<file path="src/rtl/wb_arbiter2_pkg.sv">
// Shared definitions for the two-master Wishbone arbiter: FSM encodings,
// default watchdog limit and a grant encoding helper.
package wb_arbiter2_pkg;

    localparam int unsigned TIMEOUT_DEF = 16;

    typedef enum logic [1:0] {
        IDLE  = 2'd0,
        GNT0  = 2'd1,
        GNT1  = 2'd2,
        DRAIN = 2'd3
    } state_t;

    // One-hot grant vector for master index sel.
    function automatic logic [1:0] gnt_onehot(input logic sel);
        return sel ? 2'b10 : 2'b01;
    endfunction

endpackage

</file>
<file path="src/rtl/wb_arb_timer.sv">
// Watchdog counter: counts cycles while run_i is high and flags expiry at TIMEOUT-1.
module wb_arb_timer
    import wb_arbiter2_pkg::*;
#(
    parameter int unsigned TIMEOUT = TIMEOUT_DEF
) (
    input  logic clk_i,
    input  logic rst_i,
    input  logic clr_i,
    input  logic run_i,
    output logic expire_o
);

    localparam int unsigned CNT_W = $clog2(TIMEOUT + 1);
    localparam logic [CNT_W-1:0] LIMIT = CNT_W'(TIMEOUT - 1);

    logic [CNT_W-1:0] cnt_q;

    // Saturates at LIMIT so a held expiry never wraps back to zero.
    always_ff @(posedge clk_i) begin
        if (rst_i || clr_i) begin
            cnt_q <= '0;
        end else if (run_i && (cnt_q != LIMIT)) begin
            cnt_q <= cnt_q + CNT_W'(1);
        end
    end

    assign expire_o = run_i && !clr_i && (cnt_q == LIMIT);

endmodule

</file>
<file path="src/rtl/wb_arbiter2.sv">
// Two-master round-robin arbiter for a pipelined Wishbone register bus.
// Optional watchdog with DRAIN state when WB_ARB_TIMEOUT_EN is defined.
module wb_arbiter2
    import wb_arbiter2_pkg::*;
#(
    parameter int unsigned WIDTH = 8,
    parameter int unsigned ADDR  = 7
`ifdef WB_ARB_TIMEOUT_EN
    ,
    parameter int unsigned TIMEOUT = TIMEOUT_DEF
`endif
) (
    input  logic             clk_i,
    input  logic             rst_i,

    input  logic             m0_cyc_i,
    input  logic             m0_stb_i,
    input  logic             m0_we_i,
    input  logic [ADDR-1:0]  m0_adr_i,
    input  logic [WIDTH-1:0] m0_dat_i,
    output logic             m0_ack_o,
    output logic             m0_rty_o,
    output logic             m0_err_o,
    output logic             m0_wat_o,
    output logic [WIDTH-1:0] m0_dat_o,

    input  logic             m1_cyc_i,
    input  logic             m1_stb_i,
    input  logic             m1_we_i,
    input  logic [ADDR-1:0]  m1_adr_i,
    input  logic [WIDTH-1:0] m1_dat_i,
    output logic             m1_ack_o,
    output logic             m1_rty_o,
    output logic             m1_err_o,
    output logic             m1_wat_o,
    output logic [WIDTH-1:0] m1_dat_o,

    output logic             s_cyc_o,
    output logic             s_stb_o,
    output logic             s_we_o,
    output logic [ADDR-1:0]  s_adr_o,
    output logic [WIDTH-1:0] s_dat_o,
    input  logic             s_ack_i,
    input  logic             s_wat_i,
    input  logic             s_rty_i,
    input  logic             s_err_i,
    input  logic [WIDTH-1:0] s_dat_i,

    output logic [1:0]       gnt_o
);

    state_t     state_q, state_d;
    logic       last_q, last_d;
    logic [1:0] gnt_q, gnt_d;
    logic       wd_err;

`ifdef WB_ARB_TIMEOUT_EN
    logic tmr_clr;

    // Counter is held at zero while idle, so it starts fresh on every grant.
    assign tmr_clr = s_ack_i | s_rty_i | s_err_i | (state_q == IDLE);

    wb_arb_timer #(
        .TIMEOUT (TIMEOUT)
    ) u_timer (
        .clk_i    (clk_i),
        .rst_i    (rst_i),
        .clr_i    (tmr_clr),
        .run_i    (s_cyc_o),
        .expire_o (wd_err)
    );
`else
    assign wd_err = 1'b0;
`endif

    assign m0_dat_o = s_dat_i;
    assign m1_dat_o = s_dat_i;
    assign gnt_o    = gnt_q;

    always_ff @(posedge clk_i) begin
        if (rst_i) begin
            state_q <= IDLE;
            last_q  <= 1'b1;
            gnt_q   <= 2'b00;
        end else begin
            state_q <= state_d;
            last_q  <= last_d;
            gnt_q   <= gnt_d;
        end
    end

    // Next-state logic and the combinational request/response routing.
    always_comb begin
        state_d  = state_q;
        last_d   = last_q;
        gnt_d    = gnt_q;
        s_cyc_o  = 1'b0;
        s_stb_o  = 1'b0;
        s_we_o   = 1'b0;
        s_adr_o  = '0;
        s_dat_o  = '0;
        m0_wat_o = m0_cyc_i;
        m1_wat_o = m1_cyc_i;
        m0_ack_o = 1'b0;
        m0_rty_o = 1'b0;
        m0_err_o = 1'b0;
        m1_ack_o = 1'b0;
        m1_rty_o = 1'b0;
        m1_err_o = 1'b0;

        unique case (state_q)
            IDLE: begin
                if (m0_cyc_i && (!m1_cyc_i || last_q)) begin
                    state_d = GNT0;
                    last_d  = 1'b0;
                    gnt_d   = gnt_onehot(1'b0);
                end else if (m1_cyc_i) begin
                    state_d = GNT1;
                    last_d  = 1'b1;
                    gnt_d   = gnt_onehot(1'b1);
                end
            end
            GNT0: begin
                s_cyc_o  = m0_cyc_i;
                s_stb_o  = m0_stb_i;
                s_we_o   = m0_we_i;
                s_adr_o  = m0_adr_i;
                s_dat_o  = m0_dat_i;
                m0_wat_o = s_wat_i;
                m0_ack_o = s_ack_i;
                m0_rty_o = s_rty_i;
                m0_err_o = s_err_i | wd_err;
                if (!m0_cyc_i) begin
                    state_d = IDLE;
                    gnt_d   = 2'b00;
                end
`ifdef WB_ARB_TIMEOUT_EN
                else if (wd_err) begin
                    state_d = DRAIN;
                end
`endif
            end
            GNT1: begin
                s_cyc_o  = m1_cyc_i;
                s_stb_o  = m1_stb_i;
                s_we_o   = m1_we_i;
                s_adr_o  = m1_adr_i;
                s_dat_o  = m1_dat_i;
                m1_wat_o = s_wat_i;
                m1_ack_o = s_ack_i;
                m1_rty_o = s_rty_i;
                m1_err_o = s_err_i | wd_err;
                if (!m1_cyc_i) begin
                    state_d = IDLE;
                    gnt_d   = 2'b00;
                end
`ifdef WB_ARB_TIMEOUT_EN
                else if (wd_err) begin
                    state_d = DRAIN;
                end
`endif
            end
`ifdef WB_ARB_TIMEOUT_EN
            // Slave is cut off; wait for the timed-out owner to release its cycle.
            DRAIN: begin
                if (!(last_q ? m1_cyc_i : m0_cyc_i)) begin
                    state_d = IDLE;
                    gnt_d   = 2'b00;
                end
            end
`endif
            default: begin
                state_d = IDLE;
                gnt_d   = 2'b00;
            end
        endcase
    end

endmodule
</file>
<file path="config.mk">
export PLATFORM = ihp-sg13g2
export DESIGN_NAME = wb_arbiter2
export DESIGN_NICKNAME = d
export VERILOG_FILES = /design/src/rtl/wb_arbiter2_pkg.sv /design/src/rtl/wb_arb_timer.sv /design/src/rtl/wb_arbiter2.sv
export SDC_FILE = /design/constraint.sdc
export NUM_CORES = 1
export LEC_CHECK = 0
export BUFFER_PORTS_ARGS = -buffer_cell sg13g2_buf_2
export CAP_MARGIN = 10
export CORE_AREA = 20 20 83 86
export DETAILED_ROUTE_END_ITERATION = 8
export DIE_AREA = 0 0 103 106
export PLACE_DENSITY = 0.68
export SLEW_MARGIN = 25
export SYNTH_ARGS = -nofsm -noshare
export SYNTH_HDL_FRONTEND = slang
export SYNTH_SLANG_ARGS = --single-unit
export TNS_END_PERCENT = 30
</file>
<file path="constraint.sdc">
create_clock -name clk_i -period 1 [get_ports clk_i]
set_input_delay 0.1 -clock clk_i [delete_from_list [all_inputs] [get_ports clk_i]]
set_output_delay 0.1 -clock clk_i [all_outputs]
set_load 0.01 [all_outputs]
</file>
Word-level counts from Yosys, hierarchy flattened
Cells that the tools add are included.
W data, S select, Z words.
{ "classes": {"reduce_logical": 7, "mux": 20, "n_eq_ne": 5} }
{ "op_table": {"columns": ["op", "count"], "rows": [
  ["$pmux W8 S2", 1],
  ["$pmux W7 S2", 1],
  ["$mux W1", 10],
  ["$mux W2", 4],
  ["$pmux W1 S2", 3],
  ["$pmux W2 S3", 1],
  ["$ne A2 B2 Y1 const B", 2],
  ["$ne A3 B3 Y1 const B", 1],
  ["$reduce_and A3 Y1", 1],
  ["$eq A2 B1 Y1 const B", 1],
  ["$eq A2 B2 Y1 const B", 1],
  ["$logic_not A2 Y1", 1],
  ["$reduce_and A2 Y1", 1],
  ["$reduce_bool A2 Y1", 1],
  ["$logic_and A1 B1 Y1", 1],
  ["$logic_not A1 Y1", 1],
  ["$logic_or A1 B1 Y1", 1]
]} }
{ "word_totals": {"regBits": 3, "output_inout_bits": 44, "elab_cells": 34} }

Logic depth before layout (Yosys ltp)
Gate-level depths: netlist (run 1).
{ "logic_depth": {"ltp_word": 5, "depth_mapped": 4, "ltp_nobuf": 3} }

Worst setup path after synthesis (run 1)
OpenSTA, ideal clock, no wires.
{ "synth_timing": {"path_kind": "flip-flop to output port", "startpoint": "register, netlist name gnt_o[0]", "endpoint": "output port s_adr_o[6]", "t_arrival_ns": 0.642, "setup_slack_ns": 0.258, "path_stages_with_launch": 5, "path_cell_list": "dfrbpq_1 > nor2b_2 > buf_8 > a22oi_1 > inv_1"} }
{ "synth_lines": {"columns": ["item", "line_no", "source"], "rows": [
  ["end: declaration", "wb_arbiter2.sv:41", "output logic [ADDR-1:0] s_adr_o,"]
]} }

==> metrics.cfg, run 1 <==
[status]
status = completed

[layout]
layout_common_cells = 75 x buf_2, 20 x inv_1, 17 x a22oi_1
diodes = 0
area_delta_synth_final_pct = 77.8
fin_cells = 151
layout-drive-gt1-share_pct = 57.0
stdcell_area_um2 = 1550
fin_nets = 202
nFillCells = 266
layout_commonest_cell = buf_2

[placement]
dp.cells = 137
place_congestion = 0.571
io_buffers = 69
placed_area_um2 = 1340
dp.final_hpwl_mm = 3.28

[timing]
rsz0062_at_grt = true
tightest_slew_ps = 116
fin_crit_ps = 977
relSlewSlack_pct = 95.4
finalSetupViolations = 0
skew_ps = 1.52
hold_violations = 0
drv_fanout = 0
min_period_over_period_pct = 97.7
fmax_mhz = 1020
setup_tns_ps = 0
report.final.slew_viol_count = 0

[synthesis]
synth_area_um2 = 873
synth_compound_area_share_pct = 23.2
synth_warnings = 1
synth_simple_gate_area_share_pct = 18.7
syn-instance-count = 81
synth_area_per_cell_um2 = 10.8
synth_cell_types = 16
ys.flop_type = dfrbpq_1
muxShareOfSynthArea_pct = 4.37
synth_comb_area_leader = buffers and inverters
yosysSeqAreaShare_pct = 16.9
synth_seq_cells = 3
synthXorXnorAreaFrac_pct = 0

[floorplan]
initial_utilization_pct = 23.1
io_pins = 94
die_w_um = 103
core-area_um2 = 3770
n_tap_cell = 0
die_h_um = 106
num_rows = 16
dieArea_um2 = 10900

[critical_path]
critPathRequiredTime_ps = 900
cp_max_fo = 6
crit_type = reg2out
regToRegSetupSlack_ps = 290
arrival_ps = 880
cp-start-kind = register
endpoint_kind = output pin
reg2reg_depth = 4

[pwr]
p_comb_share_pct = 47.0
p_clk_share_pct = 19.1
p_leak_nw = 148
swShare_pct = 28.1
powerDensity_nw_per_um2 = 335
seq_power_share_pct = 33.8
p_int_mw = 0.374
switchingPower_mw = 0.146
ir_drop_v = 0.00310

[job]
cap_violations = 0

[clock_network]
cts_made_buffers = 3
htree_levels = 1
clk_latency_ps = 130
clk_path_buf_depth = 2
clk_pin_slew_ps = 30
cts-root-buf = buf_2
tritoncts = done
cts_sinks = 3
ctsHoldBuffers = 0

[route]
routed_wl_mm = 3.80
firstDrtPassIters = 4
num_vias = 716
drt_iter0_drc = 42
avgRoutedWirePerCell_um = 25.2
drc = 0
ant_nets = 0
vias_per_cell = 4.74

[global_routing]
grt_remaining_overflow = 0
grt_pass1_vias = 692
grt_max_degree = 9
track_usage_pct = 4.58
antenna_found_initial = 0
grt_first_pass_wirelength_mm = 5.23

[worst_hold_path]
min_path_type = in2reg
whs_path_depth = 2

## through the flow
stage | power (mW) | setup slack, ps | hold slack (ps) | util, %
4_1_cts | 0.498 | -2.70 | 104 | 38.0
3_5_place_dp | 0.382 | -11.1 | 200 | 35.5
5_1_grt | 0.554 | -37.3 | 96.6 | 41.1
3_3_place_gp | 0.378 | 48.4 | 200 | 35.5
6_report | 0.520 | 23.3 | 109 | 41.1
2_1_floorplan | 0.298 | 258 | 159 | -
## registers in the layout (all words and copies together) (netlist names)
| register | count |
|---|---|
| last_q | 1 |
| gnt_o | 2 |
## layout make-up
class                      instances  area, um2  area share (%)
tie                                3       21.8            1.40
clock inverter                     1       5.44           0.351
inverter                          19        103            6.67
timing repair buffer              84        838            54.0
sequential                         3        151            9.71
multi-input combinational         38        405            26.1
clock buffer                       3       27.2            1.75
## power groups by stage
stage	Clock, mW	Combinational (mW)	Sequential, mW
after floorplan	0	0.121	0.176
after global placement	0	0.202	0.176
after detailed placement	0	0.205	0.177
after CTS	0.102	0.219	0.177
after global routing	0.113	0.264	0.176
final	0.0994	0.244	0.176
## what timing repair did
| action | in CTS | in global routing |
|---|---|---|
| resized for setup | 10 | 6 |
| setup buffers | 2 | 8 |
| setup endpoints to repair | 23 | 24 |
## logic make-up after synthesis
| group | after synthesis |
|---|---|
| multiplexers | 2 |
| AND/OR/NAND/NOR | 17 |
| buffers and inverters | 39 |
| other | 1 |
| flip-flops | 3 |
| AO/OA/AOI/OAI | 19 |
## layer usage
layer	part of all wire (%)	vias up	wire length [um]	track usage [%]
Metal5	0	-	0	0
Metal4	0.79	0	30	0.138
Metal3	39	11	1470	6.32
Metal2	61	321	2300	12.9
Metal1	-	384	-	-
## cells in the mapped netlist (2+ instances only)
cell | count | area, um2
dfrbpq_1 | 3 | 147
buf_8 | 4 | 94.3
nand2b_1 | 2 | 18.1
nor2b_2 | 2 | 25.4
nor3_1 | 2 | 18.1
buf_1 | 16 | 116
a22oi_1 | 17 | 184
inv_1 | 19 | 103
nand3b_1 | 2 | 25.4
o21ai_1 | 2 | 18.1
and2_1 | 6 | 54.4
nor2_1 | 2 | 14.5
## worst max-delay path: stages (launching register included)
cell and delay, ps:
dfrbpq_2 200, nor2b_2 120, buf_2 100, buf_8 80, mux2_1 150, buf_2 90
## final timing paths
path	start	endpoint
max	gnt_o[1]	m1_wat_o
min	rst_i	gnt_o[1]
max reg2reg	gnt_o[0]	last_q
min reg2reg	last_q	gnt_o[0]
No activity file was read; power rests on OpenSTA's default activity.
==> inputs of run 2 (changes only) <==
--- a/config.mk
+++ b/config.mk
@@ -10,7 +10,7 @@
 export CORE_AREA = 20 20 83 86
 export DETAILED_ROUTE_END_ITERATION = 8
 export DIE_AREA = 0 0 103 106
-export PLACE_DENSITY = 0.68
+export PLACE_DENSITY = 0.7
 export SLEW_MARGIN = 25
 export SYNTH_ARGS = -nofsm -noshare
 export SYNTH_HDL_FRONTEND = slang
==> run 2 against run 1 <==
  * Non-clock buffer count fell by 1
  * Hold slack got worse by 12 ps
  * Clock skew up 2.1 ps
  * Maximum frequency rose by 2.2%
  * Core utilization decreased by 1.9 points
  * Highest routed layer unchanged
==> metrics.cfg, run 2 (same netlist as run 1, synthesis figures left out) <==
[pwr]
powerDensity_nw_per_um2 = 338
seq_power_share_pct = 35.0
p_leak_nw = 149
p_int_mw = 0.358
ir_drop_v = 0.00355
p_clk_share_pct = 20.3
swShare_pct = 28.6
p_comb_share_pct = 44.7
switchingPower_mw = 0.143

[layout]
nFillCells = 274
fin_cells = 150
layout-drive-gt1-share_pct = 56.7
diodes = 0
area_delta_synth_final_pct = 69.6
layout_common_cells = 77 x buf_2, 20 x inv_1, 17 x a22oi_1, 6 x and2_1, 6 x buf_1
largest_reg_flops = 2
fin_nets = 201
layout_commonest_cell = buf_2

[clock_network]
cts_made_buffers = 3
clk_path_buf_depth = 2
cts_sinks = 3
clk_pin_slew_ps = 30
clk_latency_ps = 140
htree_levels = 1
cts-root-buf = buf_2
tritoncts = done

[critical_path]
cp_num_buf_inv = 2
crit_family = buffers and inverters
path_depth = 4
arrival_ps = 860
critPathRequiredTime_ps = 900
critical-path-top-cell-by-count = buf_2
cpPeakStageDelay_ps = 190
crit_type = reg2out
endpoint_kind = output pin
reg2reg_depth = 4
crit_chain = nor2b_2 > buf_2 > mux2_2 > buf_2
cp_max_fo = 5
cp-start-kind = register
cp_slowest_cell = dfrbpq_2

[floorplan]
core-area_um2 = 3770
initial_utilization_pct = 23.1
num_rows = 16
io_pins = 94
die_w_um = 103
die_h_um = 106
dieArea_um2 = 10900
n_tap_cell = 0

[global_routing]
grt_pass1_vias = 722
antenna_found_initial = 0
track_usage_pct = 4.58
grt_first_pass_wirelength_mm = 5.17
grt_max_degree = 9
grt_remaining_overflow = 0

[timing]
fmax_mhz = 1050
min_period_over_period_pct = 95.6
skew_ps = 3.57
fin_crit_ps = 956
relSlewSlack_pct = 95.5
tightest_slew_ps = 113
drv_fanout = 0
rsz0062_at_grt = true
report.final.slew_viol_count = 0
finalSetupViolations = 0
hold_violations = 0
hold_ws_ps = 97.2

[route]
drt_iter0_drc = 40
metal4_length_um = 14
drc = 0
firstDrtPassIters = 4
metal3WireLength_mm = 1.74
metal2Wirelength_mm = 1.91
num_vias = 682
vias_per_cell = 4.55
ant_nets = 0
avgRoutedWirePerCell_um = 24.4
routed_wl_mm = 3.66

[placement]
dp.final_hpwl_mm = 3.26
place_congestion = 0.595
dp.cells = 139
io_buffers = 69

[status]
status = completed

[worst_hold_path]
min_path_type = in2reg
whs_path_depth = 2

[job]
cap_violations = 0

[run 2: changes by cell type in the layout (fill, tap and decap cells not counted), sizes merged]
cell,delta
buf,-1
[run 2: per-layer routing]
metal | up-vias | track usage (%) | part of all wire, %
Metal1 | 382 | - | -
Metal2 | 294 | 11.4 | 52
Metal3 | 6 | 7.41 | 47
Metal4 | 0 | 0.0920 | 0.38
Metal5 | - | 0 | 0
[run 2: power groups by stage]
stage	Combinational, mW	Clock, mW	Sequential (mW)
global placement	0.204	0	0.176
finish	0.224	0.101	0.175
detailed placement	0.209	0	0.177
floorplan	0.121	0	0.176
global route	0.244	0.112	0.176
CTS	0.218	0.103	0.177
[run 2: what timing repair did]
action,in CTS,in global routing
setup endpoints to repair,24,18
pin swaps,0,3
gates resized for setup,2,5
setup buffers,4,3
hold buffers,0,0
[run 2: final cells by class]
type	instances	area (um2)	area share, %
repair buffers	83	767	51.8
multi-input cells	38	405	27.3
flip-flops and latches	3	151	10.2
inverters	19	103	6.99
clock buffers	3	27.2	1.84
tie cells	3	21.8	1.47
clock inverters	1	5.44	0.368
[run 2: worst paths after layout]
check | from | end | slack (ps)
worst max-delay path | gnt_o[0] | m0_wat_o | 40
worst max register to register | gnt_o[1] | last_q | 300
worst min register to register | last_q | gnt_o[0] | 340
worst min-delay path | rst_i | gnt_o[1] | 100
[run 2: through the flow]
step                setup TNS (ps)  util, %  cell area, um2  power, mW  worst slack, ps
floorplan                        0        -             887      0.298              258
global placement                 0     36.1            1360      0.381             61.5
detailed placement               0     36.1            1360      0.386             41.9
CTS                              0     38.3            1450      0.498           0.0157
global route                  -100     39.2            1480      0.533            -18.2
finish                           0     39.2            1480      0.501             43.8
